--- src/rtl/clock_gate_ctrl.sv ---
// Enable-side controller for the core clock gate: drains, holds, gates and re-wakes the
// core domain from the free-running clock, and measures how long each sleep lasted.
module clock_gate_ctrl #(
    parameter int IDLE_HOLD  = 4,
    parameter int WAKE_DELAY = 2,
    parameter int CNT_W      = 16
) (
    input  logic             clk_i,
    input  logic             rst_i,
    input  logic             sleep_req_i,
    input  logic             wake_req_i,
    input  logic             busy_i,
    input  logic             scan_en_i,
    output logic             gate_en_o,
    output logic             sleep_ack_o,
    output logic             awake_o,
    output logic [CNT_W-1:0] sleep_cycles_o,
    output logic [2:0]       dbg_state
);

    // sleep_req_i/wake_req_i are levels, not pulses: sleep_ack_o stays 1 for as long as the
    // clock is gated and awake_o stays 1 for as long as the domain is usable.

    localparam int MAX_CNT = (IDLE_HOLD > WAKE_DELAY) ? IDLE_HOLD : WAKE_DELAY;
    localparam int CW      = (MAX_CNT > 1) ? $clog2(MAX_CNT) : 1;
    localparam logic [CW-1:0] HOLD_INIT = CW'(IDLE_HOLD - 1);
    localparam logic [CW-1:0] WAKE_INIT = CW'(WAKE_DELAY - 1);
    localparam logic [CNT_W-1:0] CYC_ONE = {{(CNT_W-1){1'b0}}, 1'b1};

    typedef enum logic [2:0] {
        S_RUN   = 3'd0,
        S_DRAIN = 3'd1,
        S_HOLD  = 3'd2,
        S_SLEEP = 3'd3,
        S_WAKE  = 3'd4
    } state_t;

    state_t            state_q, state_d;
    logic [CW-1:0]     cnt_q, cnt_d;
    logic              gate_en_q;
    logic              sleep_ack_q;
    logic              awake_q;
    logic [CNT_W-1:0]  sleep_cycles_q;

    always_ff @(posedge clk_i or posedge rst_i) begin
        if (rst_i) begin
            state_q <= S_RUN;
            cnt_q   <= '0;
        end else begin
            state_q <= state_d;
            cnt_q   <= cnt_d;
        end
    end

    // In DRAIN/HOLD an abort (wake or dropped request) beats busy, which beats the count.
    always_comb begin
        state_d = state_q;
        cnt_d   = cnt_q;
        case (state_q)
            S_RUN: begin
                if (sleep_req_i && !wake_req_i) state_d = S_DRAIN;
            end
            S_DRAIN: begin
                if (wake_req_i || !sleep_req_i) begin
                    state_d = S_RUN;
                end else if (!busy_i) begin
                    state_d = S_HOLD;
                    cnt_d   = HOLD_INIT;
                end
            end
            S_HOLD: begin
                if (wake_req_i || !sleep_req_i) begin
                    state_d = S_RUN;
                end else if (busy_i) begin
                    state_d = S_DRAIN;
                end else if (cnt_q == '0) begin
                    state_d = S_SLEEP;
                end else begin
                    cnt_d = cnt_q - CW'(1);
                end
            end
            S_SLEEP: begin
                if (wake_req_i) begin
                    state_d = S_WAKE;
                    cnt_d   = WAKE_INIT;
                end
            end
            S_WAKE: begin
                if (cnt_q == '0) state_d = S_RUN;
                else             cnt_d   = cnt_q - CW'(1);
            end
            default: state_d = S_RUN;
        endcase
    end

    // Outputs are flopped from the next state so they switch on the edge that enters the state.
    always_ff @(posedge clk_i or posedge rst_i) begin
        if (rst_i) begin
            gate_en_q   <= 1'b1;
            sleep_ack_q <= 1'b0;
            awake_q     <= 1'b1;
        end else begin
            gate_en_q   <= (state_d != S_SLEEP);
            sleep_ack_q <= (state_d == S_SLEEP);
            awake_q     <= (state_d == S_RUN);
        end
    end

    // The cycle that enters SLEEP zeroes the count; every cycle spent in SLEEP adds one.
    always_ff @(posedge clk_i or posedge rst_i) begin
        if (rst_i) begin
            sleep_cycles_q <= '0;
        end else if (state_q == S_SLEEP) begin
            if (!(&sleep_cycles_q)) sleep_cycles_q <= sleep_cycles_q + CYC_ONE;
        end else if (state_d == S_SLEEP) begin
            sleep_cycles_q <= '0;
        end
    end

    assign gate_en_o      = gate_en_q | scan_en_i;
    assign sleep_ack_o    = sleep_ack_q;
    assign awake_o        = awake_q;
    assign sleep_cycles_o = sleep_cycles_q;
    assign dbg_state      = state_q;

endmodule
--- config.mk ---
export PLATFORM = ihp-sg13g2
export DESIGN_NAME = clock_gate_ctrl
export DESIGN_NICKNAME = d
export VERILOG_FILES = /design/src/rtl/clock_gate_ctrl.sv
export SDC_FILE = /design/constraint.sdc
export NUM_CORES = 1
export LEC_CHECK = 0
export ABC_AREA = 1
export BUFFER_PORTS_ARGS = -buffer_cell sg13g2_buf_2
export CAP_MARGIN = 0
export CORE_MARGIN = 25
export CORE_UTILIZATION = 50
export DETAILED_ROUTE_END_ITERATION = 8
export HOLD_SLACK_MARGIN = 0.03
export MAX_ROUTING_LAYER = Metal4
export PLACE_DENSITY = 0.75
export SLEW_MARGIN = 30
export SYNTH_ARGS = -nofsm -noshare
export SYNTH_HDL_FRONTEND = slang
export SYNTH_SLANG_ARGS = --single-unit
--- constraint.sdc ---
create_clock -name clk_i -period 2.5 [get_ports clk_i]
set_input_delay 0.125 -clock clk_i [delete_from_list [all_inputs] [get_ports clk_i]]
set_output_delay 0.125 -clock clk_i [all_outputs]
set_load 0.005 [all_outputs]
; Word-level counts from Yosys, hierarchy flattened
; Cells that the tools add are included.
[totals]
register_bits = 24
latchBits = 0
mem_bits_rw = 0
romBits = 0
inputBits = 6
output_inout_bits = 22
wordCells = 52
n_memories = 0
[classes]
addsub = 2
n_mul = 0
div_mod_pow = 0
n_lt_le_gt_ge = 0
n_eq_ne = 12
n_shift = 0
muxes = 19
bitwise_logic = 1
n_reduce_logical = 12
[op_table]
columns = cell, n
row1 = 2-to-1 mux 16 bit, 3
row2 = 2-to-1 mux 3 bit, 8
row3 = "adder 16 x 1 -> 16 bit, second input constant", 1
row4 = AND reduction 16 bit, 1
row5 = case mux 3 bit (5 select lines), 1
row6 = 2-to-1 mux 2 bit, 6
row7 = "inequality test 2 bit, second input constant", 6
row8 = "== test 3 x 2 -> 1 bit, second input constant", 3
row9 = case mux 2 bit (4 select lines), 1
row10 = zero test 3 bit, 2
row11 = AND reduction 6 bit, 1
row12 = nonzero test 4 bit, 1
row13 = "== test 3 x 1 -> 1 bit, second input constant", 1
row14 = "== test 3 bit, second input constant", 1
row15 = "inequality test 3 x 2 -> 1 bit, second input constant", 1
row16 = zero test 1 bit, 2
row17 = zero test 2 bit, 1
row18 = AND reduction 2 bit, 1
row19 = nonzero test 2 bit, 1
row20 = "subtractor 2 x 1 -> 2 bit, second input constant", 1
row21 = logical AND 1 bit, 1
row22 = logical OR 1 bit, 1
row23 = bitwise OR 1 bit, 1

; Logic depth before layout (Yosys ltp)
; Gate-level depths: netlist of run 1.
[logic_depth]
ltp_word = 8
depth_mapped = 13
ltp_nobuf = 12

; Worst setup path before layout of run 1
; Ideal clock, no wire load.
[synth_path]
path_kind = reg-to-reg
start = register sleep_cycles_q[0], in the netlist sleep_cycles_o[0]
end = register sleep_cycles_q[9], in the netlist sleep_cycles_o[9]
setup_time_ps = 118
t_arrival_ps = 1344
required_time_ps = 2382
path_slack_ps = 1038
stages_incl_launch_ff = 12
n_path_buf = 1
synth_period_minus_slack_ps = 1462
cell_sequence = dfrbpq_1 -> nand2_2 -> nor3_2 -> nand4_1 -> nor3_2 -> nand3_1 -> nor3_2 -> nand3_1 -> nand2_2 -> buf_8 -> nand3_1 -> nand2_1
[synth_between]
elab_chain_cells = 3
elab_cells_between_ends = 6
cone_classes = 1 x add/sub / 1 x eq/ne / 2 x mux / 2 x reduce/logical
[synth_rtl]
columns = element, line
row1 = from (decl), 43  ; logic [CNT_W-1:0] sleep_cycles_q;
row2 = from (signal assigned), 114  ; if (!(&sleep_cycles_q)) sleep_cycles_q <= sleep_cycles_q + CYC_ONE;
row3 = adder 16 x 1 -> 16 bit or AND reduction 16 bit (tied branches), 114
row4 = 2-to-1 mux 16 bit or inequality test 2 bit (tied branches), -
row5 = 2-to-1 mux 16 bit or AND reduction 2 bit (tied branches), -
; Several ways; a longest one is shown, not always the timed one. The select of a mux whose other input is x is not followed.
; A chain may end at the register's enable or synchronous reset.

; Worst setup path after layout of run 1
[layout_path]
start = register sleep_cycles_q[0], in the netlist sleep_cycles_o[0]
end = register sleep_cycles_q[0], in the netlist sleep_cycles_o[0]
; Same word-level chain as after synthesis.

==> impl_results.md, run 1 <==
* Layout cell share with drive strength beyond 1 at 19.6%
* DR WL/cell at 20.7 um
* Post-Syn Area at 0.00230 mm2
* Worst-skew pair later-pin latency at 0.20 ns
* Crit path time final at 1.83 ns
* Sink Count at 24
* Final slew viol count at 0
* Register-to-register setup slack at 0.67 ns
* Final TNS setup at 0 ns
* Fmax at 0.546 GHz
* Leakage at 118 nW
* Startpoint types: register
* Starting density of the core at 53.4%
* N_taps at 0
* Clock root cell: buf_2
* Final period utilization at 73.3%
* Die ar. at 0.0139 mm2
* Reg2reg end: sleep_cycles_o[0]$_DFFE_PP0P_
* CORE AREA at 0.00432 mm2
* Total grt overflow at 0
* Count of warnings emitted by yosys at 1
* Cell family with most CP delay: simple AND/OR/NAND/NOR gates
* Min-delay worst type: in2reg
* P&R area growth vs syn at 13.1%
* Initial DRC count at 55
* Worst Skew at 0.00749 ns
* Final core utilization at 60.4%
* I/O Buffers at 27
* Worst r2r path cells at 11
* Clk pin slew, worst setup/hold paths at 0.06 ns
* Crit-path cells: nand2_2, nor3_2, nand4_1, nor3_2, nand3_1, nor3_2, nand3_1, nand2_2, buf_1, nand3_1, nand2_1
* Final ANT Viol Nets at 0
* Final HPWL DP at 3.32 mm
* Via Count at 1115
* TritonCTS buffer count at 5
* Run status: completed
* DIE HEIGHT at 118 um
* Worst path arrival time at 1.92 ns
* Largest net degree at the start of global routing at 9
* CP Class: reg2reg
* Worst Hold Path EP: awake_o$_DFF_PP1_
* IO Count at 28
* Synthesized area per cell at 14.3 um2
* Number of hold buffers added after CTS at 0
* Post-synth top area cell: dfrbpq_1
* Antenna diodes at 0
* Synth top area cells: dfrbpq_1, nand3_1, nand2_1
* # nets final at 207
* Worst r2r src: sleep_cycles_o[0]$_DFFE_PP0P_
* Critical-path maximum fanout at 8
* Post-synthesis register bit count at 24
* Die X at 118 um
* Vias in the first global route at 1073
* Syn nets at 167
* # setup viols final at 0
* Post-synth cell types at 21
* Max_slew headroom at 90.7%
* Max-cap violations at 0
* Worst-Margin Slew at 0.234 ns
* First-pass GRT wire length at 6.54 mm
* Worst setup EP type: register
* Post-CTS resize count at 0
* WL final at 4.11 mm
* Row cnt at 17
* Fin. Hold Viols at 0
* CP required at 2.59 ns
* Pwr dens at 417 mW/mm2
* Drt via density at 5.60
* RSZ-0062 raised after global routing: no
* H-tree levels at 2
* Worst path buffer plus inverter count at 1
* DR pass1 iterations at 4
* GP Congestion at 0.626
* CP max stage cell: dfrbpq_1
* Max incr delay on CP at 0.24 ns
* Synthesized instance count at 161
* DR DRC count at 0
* Sequential fraction of the synthesis area at 51.0%
* Commonest cells after routing, fill and taps aside: nand2_1, buf_2, inv_1, nand3_1, dfrbpq_1
* Worst hold path cell count at 3
* CTS Buffer Depth at 2
* Total power draw at 0.00109 W
* Hold path startpoint: sleep_req_i
* GRT Util Overall at 5.98%
* CTS tree: done
* Postcts setup bufs at 0
* Synth top area share at 51.0%
* Antenna violations before repair at 0
* Worst IR Drop VDD at 0.00783 V
* Max-fanout violation count at 0
## per-layer routing
| metal | vias to the layer above | global-route usage [%] | part of all wire, % | routed length, um |
|---|---|---|---|---|
| Metal1 | 609 | - | - | - |
| Metal2 | 502 | 11.3 | 57 | 2340 |
| Metal3 | 4 | 6.45 | 42 | 1720 |
| Metal4 | 0 | 0 | 1.2 | 49 |
| Metal5 | - | - | 0 | 0 |
## tightest hold or removal path, delay by kind of cell
| kind | cells | cell delay (ns) |
|---|---|---|
| buf+inv | 1 | 0.06 |
| simple gates | 2 | 0.11 |
## registers in the layout, indices dropped and copies added (netlist names)
register	cells
awake_o	1
cnt_q	2
dbg_state	3
gate_en_q	1
sleep_ack_o	1
sleep_cycles_o	16
## cells by family (layout without fill, tap and decap cells)
group,after synthesis,in the layout,share of synthesized area (%)
buf+inv,30,68,8.74
xor+xnor,1,1,0.630
simple gates,88,88,32.4
compound gates,18,18,7.16
flops,24,24,51.0
## power breakdown
part / switching, W / total (W) / internal [W]
registers: 0.0000651 / 0.000724 / 0.000659
logic: 0.000128 / 0.000250 / 0.000121
clock network: 0.0000746 / 0.000115 / 0.0000400
## synthesized netlist by cell type
cell type,count
nor2_1,14
nand4_1,1
nand3_1,26
nor3_2,3
nand3b_1,1
dlygate4sd2_1,1
o21ai_1,10
nand2b_1,6
inv_1,26
and2_1,1
nor2_2,1
a22oi_1,1
nand2_2,2
buf_8,1
nor3_1,1
dfrbpq_1,24
a21oi_1,7
nand2_1,32
xor2_1,1
inv_2,1
buf_4,1
## metrics by stage
stage / setup slack (ns) / instances / hold WS [ns] / area, um2
after CTS: 0.671 / 199 / 0.111 / 2610
after floorplan: 1.04 / 161 / 0.240 / 2300
after global placement: 0.814 / 194 / 0.280 / 2560
final: 0.667 / 199 / 0.123 / 2610
after detailed placement: 0.686 / 194 / 0.288 / 2560
after global routing: 0.491 / 199 / 0.106 / 2610
## how the worst max path moves through the flow
stage                                        startpoint  depth (start not counted)                            end
after floorplan           sleep_cycles_o[0]$_DFFE_PP0P_                         11  sleep_cycles_o[9]$_DFFE_PP0P_
after global placement    sleep_cycles_o[0]$_DFFE_PP0P_                         11  sleep_cycles_o[1]$_DFFE_PP0P_
after detailed placement  sleep_cycles_o[0]$_DFFE_PP0P_                         11  sleep_cycles_o[6]$_DFFE_PP0P_
after CTS                 sleep_cycles_o[0]$_DFFE_PP0P_                         11  sleep_cycles_o[0]$_DFFE_PP0P_
after global routing      sleep_cycles_o[0]$_DFFE_PP0P_                         11  sleep_cycles_o[0]$_DFFE_PP0P_
final                     sleep_cycles_o[0]$_DFFE_PP0P_                         11  sleep_cycles_o[0]$_DFFE_PP0P_
## area by class of cell
| type | count | area, um2 |
|---|---|---|
| multi-input combinational | 107 | 927 |
| clock buffer | 5 | 45.4 |
| inverter | 27 | 149 |
| sequential | 24 | 1180 |
| fill | 244 | 1710 |
| timing repair buffer | 36 | 310 |
Power figures use the tool's default switching activity.
==> inputs of run 2 (changes only) <==
- ABC_AREA: 1 -> 0
- CORE_ASPECT_RATIO: default -> 1.2
- PLACE_DENSITY: 0.75 -> 0.74
- clock period: 2.5 -> 1.75 ns (I/O delays scaled with it)
==> run 2 against run 1 <==
  * Total power grew 23%
  * Clock-buffer cell count is the same
  * Global-route usage grew 0.63 points
  * Synthesized area grew 10%
  * Sequential share of layout area shrank 3.9 points
  * Non-clock buffer count shrank 2
  * Critical path depth shrank 7
  * Register-to-register slack lost 0.26 ns
  * Sequential cell count is the same
  * Largest cell class is now multi-input combinational cells
==> impl_results.md, run 2 <==
* Number of hold buffers added after CTS at 0
* Max-fanout violation count at 0
* Total grt overflow at 0
* Fmax at 0.746 GHz
* Max reg flops at 16
* Commonest cells in the netlist: dfrbpq_1, o21ai_1, nor2_1
* Top FF cell, synth: dfrbpq_1
* Worst Skew at 0.0107 ns
* Worst IR Drop VDD at 0.00252 V
* Metal4 wire len at 309 um
* Startpoint types: register
* Most common cell in the netlist: dfrbpq_1
* Final ANT Viol Nets at 0
* Inst Count DP at 196
* Metal3 routed WL at 1.93 mm
* N_taps at 0
* Critical-path maximum fanout at 8
* Run status: completed
* Post-CTS resize count at 0
* Sequential fraction of the synthesis area at 46.2%
* Synth top area cells: dfrbpq_1, o21ai_1, a21oi_1
* First-pass GRT wire length at 7.63 mm
* Count of warnings emitted by yosys at 1
* RSZ-0062 raised after global routing: no
* Worst r2r src: dbg_state[0]$_DFF_PP0_
* Die X at 115 um
* Wl on Metal2 at 2.74 mm
* Pwr dens at 469 mW/mm2
* GR peak layer: Metal2
* DR DRC count at 0
* Via Count at 1366
* Synthesized instance count at 167
* Pre-CTS setup slack at 0.396 ns
* Postcts setup bufs at 0
* Vias in the first global route at 1194
* Worst path arrival time at 1.39 ns
* Final HPWL DP at 3.92 mm
* Synthesized area per cell at 15.2 um2
* Antenna violations before repair at 0
* Beginning of the critical path: dbg_state[0]$_DFF_PP0_
* WL final at 4.99 mm
* Row cnt at 20
* Register-to-register setup slack at 0.41 ns
* Layout cell share with drive strength beyond 1 at 18.9%
* Starting density of the core at 52.3%
* CP Class: reg2reg
* Post-synth cell types at 27
* DR pass1 iterations at 4
* Reg2reg end: sleep_cycles_o[14]$_DFFE_PP0P_
* Post-Syn Area at 0.00254 mm2
* H-tree levels at 2
* CP required at 1.80 ns
* DR WL/cell at 24.8 um
* Worst-skew pair later-pin latency at 0.19 ns
* Worst setup margin at 0.410 ns
* Post-synth top area cell: dfrbpq_1
* Clk pin slew, worst setup/hold paths at 0.05 ns
* Final period utilization at 76.6%
* CORE AREA at 0.00486 mm2
* Post-route cell area at 0.00286 mm2
* Clock root cell: buf_4
* Fin. Hold Viols at 0
* DIE HEIGHT at 128 um
* TritonCTS buffer count at 5
* Syn nets at 173
* Largest net degree at the start of global routing at 9
* Crit path capture: sleep_cycles_o[14]$_DFFE_PP0P_
* Max_slew headroom at 87.5%
* Sink Count at 24
* Post-synthesis register bit count at 24
* Leakage at 135 nW
* Final slew viol count at 0
* Drt via density at 6.80
* # setup viols final at 0
* Area after DPL at 0.00278 mm2
* I/O Buffers at 27
* P&R area growth vs syn at 12.3%
* Global Route Metal3 Usage at 6.63%
* Initial DRC count at 122
* Commonest cells after routing, fill and taps aside: buf_2, dfrbpq_1, o21ai_1, nor2_1
* Worst-Margin Slew at 0.313 ns
* Most common cell after layout, fill and taps aside: buf_2
* Non-filler cells in the finished layout at 201
* GP Congestion at 0.609
* IO Count at 28
* Min-delay worst type: in2reg
* GRT Metal2 Usage at 13.2%
* Worst setup EP type: register
* Crit path time final at 1.34 ns
* Antenna diodes at 0
* # nets final at 209
* Die ar. at 0.0147 mm2
* Synth top area share at 46.2%
* Metal4 Track Usage GR at 0%
* GRT Util Overall at 6.61%
* Final TNS setup at 0 ns
* Worst r2r path cells at 4
* CTS tree: done
* CTS Buffer Depth at 2
* Max-cap violations at 0
[run 2: cell count changes after synthesis, moves of 5 or more]
cell / change
o21ai_1: +5
and2_1: +8
a21oi_1: +5
nand2_1: -23
nand3_1: -15
nor3_1: +8
nor2b_1: +5
inv_1: -14
[run 2: worst min-delay path by stage]
stage	startpoint	cells after the start	end
5_1_grt	wake_req_i	2	dbg_state[0]$_DFF_PP0_
4_1_cts	wake_req_i	2	dbg_state[0]$_DFF_PP0_
2_1_floorplan	wake_req_i	1	dbg_state[0]$_DFF_PP0_
3_3_place_gp	sleep_cycles_o[14]$_DFFE_PP0P_	2	sleep_cycles_o[14]$_DFFE_PP0P_
6_report	wake_req_i	2	dbg_state[0]$_DFF_PP0_
3_5_place_dp	sleep_cycles_o[12]$_DFFE_PP0P_	2	sleep_cycles_o[12]$_DFFE_PP0P_
[run 2: critical path, cell delays in order (launching register included)]
cell      delay, ns
dfrbpq_1       0.27
nand3b_1       0.31
nor3_1         0.34
a21oi_1        0.14
nor3_1         0.15
[run 2: kinds of logic (layout without fill, tap and decap cells)]
kind of cell           after synthesis  count (layout)  share of synthesized area, %
AND/OR/NAND/NOR                     84              84                          31.2
flip-flops                          24              24                          46.2
multiplexers                         4               4                          2.85
XOR/XNOR                             1               1                         0.571
AO/OA/AOI/OAI                       37              37                          14.3
buffers and inverters               17              51                          4.78
[run 2: cell type report]
class,count,area [um2]
fillers,279,2010
multi-input cells,126,1250
flip-flops and latches,24,1180
repair buffers,34,296
clock buffers,5,72.6
inverters,12,65.3
[run 2: routing by layer]
layer / up-vias / part of all wire [%]
Metal5: - / 0
Metal4: 0 / 6.2
Metal3: 74 / 39
Metal2: 619 / 55
Metal1: 673 / -
[run 2: power breakdown]
group          internal (W)  switching, W
logic              0.000111      0.000113
clock network      0.000105      0.000116
registers          0.000823     0.0000707
[run 2: through the flow]
| stage | utilization (%) | total power, W | hold slack (ns) |
|---|---|---|---|
| floorplan | - | 0.00102 | 0.184 |
| global placement | 57.2 | 0.00112 | 0.297 |
| detailed placement | 57.2 | 0.00113 | 0.315 |
| CTS | 58.7 | 0.00135 | 0.112 |
| global route | 58.7 | 0.00140 | 0.116 |
| finish | 58.7 | 0.00134 | 0.129 |
==> inputs of run 3 (changes only) <==
- PLACE_DENSITY: 0.74 -> 0.77
- clock period: 1.75 -> 1.2 ns (I/O delays scaled with it)
==> run 3 against run 2 <==
  * Hold slack got worse by 0.033 ns
  * Worst setup slack got worse by 0.34 ns
  * Via count fell by 1.7%
  * Sequential share of layout area fell by 2.4 points
  * Sequential power rose by 43%
  * Register-to-register slack got worse by 0.34 ns
  * Clock-buffer cell count did not move
==> impl_results.md, run 3 (synthesized netlist as in run 2, its figures left out) <==
* Fin. Hold Viols at 0
* # nets final at 232
* Final ANT Viol Nets at 0
* Total grt overflow at 0
* Worst-Margin Slew at 0.229 ns
* Final core utilization at 62.4%
* Max_slew headroom at 90.9%
* Worst setup margin at 0.0715 ns
* CORE AREA at 0.00486 mm2
* Row cnt at 20
* Crit path time final at 1.13 ns
* Flop pwr share at 64.6%
* Most common cell after layout, fill and taps aside: buf_2
* Hold_ws at 0.0961 ns
* Pwr dens at 653 mW/mm2
* Vias in the first global route at 1324
* P&R area growth vs syn at 19.3%
* Sink Count at 24
* DR DRC count at 0
* CTS Buffer Depth at 2
* WL final at 5.14 mm
* Worst hold path cell count at 3
* Power share of the clock group at 15.9%
* Max-cap violations at 0
* Fillers at 271
* Worst r2r path cells at 5
* Antenna violations before repair at 0
* Switch share at 22.3%
* Final slew viol count at 0
* Max-fanout violation count at 0
* DR pass1 iterations at 4
* TritonCTS buffer count at 5
* Worst path arrival time at 1.20 ns
* Design internal power at 0.00154 W
* Die ar. at 0.0147 mm2
* Min-delay worst type: in2reg
* Reg2reg end: sleep_cycles_o[9]$_DFFE_PP0P_
* Antenna diodes at 0
* Worst r2r src: sleep_cycles_o[6]$_DFFE_PP0P_
* RSZ-0062 raised after global routing: yes
* Worst IR Drop VDD at 0.00459 V
* Clock root cell: buf_4
* H-tree levels at 2
* Clk pin slew, worst setup/hold paths at 0.04 ns
* IO Count at 28
* Worst-skew pair later-pin latency at 0.19 ns
* Starting density of the core at 52.3%
* Largest net degree at the start of global routing at 9
* Wl on Metal2 at 2.98 mm
* Run status: completed
* CP Class: reg2reg
* GRT Util Overall at 6.97%
* Via Count at 1343
* Startpoint types: register
* CP required at 1.28 ns
* Final HPWL DP at 4.20 mm
* Hold path startpoint: wake_req_i
* Initial DRC count at 87
* GP Congestion at 0.589
* Pre-CTS setup slack at 0.0298 ns
* Metal4 wire len at 220 um
* First-pass GRT wire length at 8.22 mm
* Worst setup EP type: register
* Worst Skew at 0.00768 ns
* I/O Buffers at 27
* Fmax at 0.886 GHz
* Drt via density at 6.00
* Gate power share at 19.6%
* N_taps at 0
* Worst Hold Path EP: dbg_state[2]$_DFF_PP0_
* Critical-path maximum fanout at 5
* Max reg flops at 16
* Die X at 115 um
* Final period utilization at 94.0%
* Metal3 routed WL at 1.95 mm
* DIE HEIGHT at 128 um
* DR WL/cell at 23.0 um
* Leakage at 128 nW
* # setup viols final at 0
* Commonest cells after routing, fill and taps aside: buf_2, buf_1, dfrbpq_1, o21ai_1, nor2_1
* Area after DPL at 0.00293 mm2
* Post-route cell area at 0.00303 mm2
* Layout cell share with drive strength beyond 1 at 19.2%
* Psw at 0.000441 W
* Register-to-register setup slack at 0.07 ns
* CTS tree: done
-- run 3: cell count changes in the layout (fill, tap and decap cells not counted), sizes merged --
cell,before,now
buf,39,62
-- run 3: area by class of cell --
cell class	count	area, um2	area share [%]
inverters	12	65.3	2.15
clock buffers	5	72.6	2.39
flip-flops and latches	24	1180	38.8
multi-input cells	126	1250	41.2
repair buffers	57	468	15.4
-- run 3: timing repair --
item | CTS | global route
resized for setup | 0 | 3
setup buffers | 0 | 3
endpoints found under the setup margin | 0 | 11
hold buffers | 0 | 0
-- run 3: worst max-delay path by stage --
stage | slack, ns | endpoint | start | cells past startpoint
after detailed placement | 0.03 | sleep_cycles_o[13]$_DFFE_PP0P_ | sleep_cycles_o[3]$_DFFE_PP0P_ | 5
after CTS | 0.02 | sleep_cycles_o[13]$_DFFE_PP0P_ | sleep_cycles_o[3]$_DFFE_PP0P_ | 5
after floorplan | 0.12 | sleep_cycles_o[2]$_DFFE_PP0P_ | sleep_cycles_o[2]$_DFFE_PP0P_ | 5
final | 0.07 | sleep_cycles_o[9]$_DFFE_PP0P_ | sleep_cycles_o[6]$_DFFE_PP0P_ | 5
after global placement | 0.09 | sleep_cycles_o[13]$_DFFE_PP0P_ | sleep_cycles_o[3]$_DFFE_PP0P_ | 5
after global routing | -0.03 | sleep_cycles_o[13]$_DFFE_PP0P_ | sleep_cycles_o[0]$_DFFE_PP0P_ | 6
-- run 3: worst max-delay path, cell delays in order, from the launching register on --
cell and delay [ns]:
dfrbpq_1 0.22, nand3_1 0.17, or2_1 0.17, nor4_2 0.17, or2_2 0.17, a21o_1 0.11
-- run 3: power groups by stage --
stage	logic, W	clock network (W)	registers, W
after detailed placement	0.000388	0	0.00129
after floorplan	0.000197	0	0.00129
final	0.000387	0.000314	0.00128
after global placement	0.000377	0	0.00129
after CTS	0.000390	0.000326	0.00128
after global routing	0.000429	0.000354	0.00129
-- run 3: stage by stage --
stage | total power, W | setup TNS (ns) | instances
after CTS | 0.00199 | 0 | 221
final | 0.00198 | 0 | 224
after floorplan | 0.00149 | 0 | 167
after detailed placement | 0.00168 | 0 | 216
after global routing | 0.00207 | -0.0258 | 224
after global placement | 0.00166 | 0 | 216
-- run 3: routing by layer --
layer	global-route usage [%]	vias up	share of wire [%]
Metal2	14.0	581	58
Metal4	0	0	4.3
Metal1	-	718	-
Metal5	-	-	0
Metal3	6.96	44	38
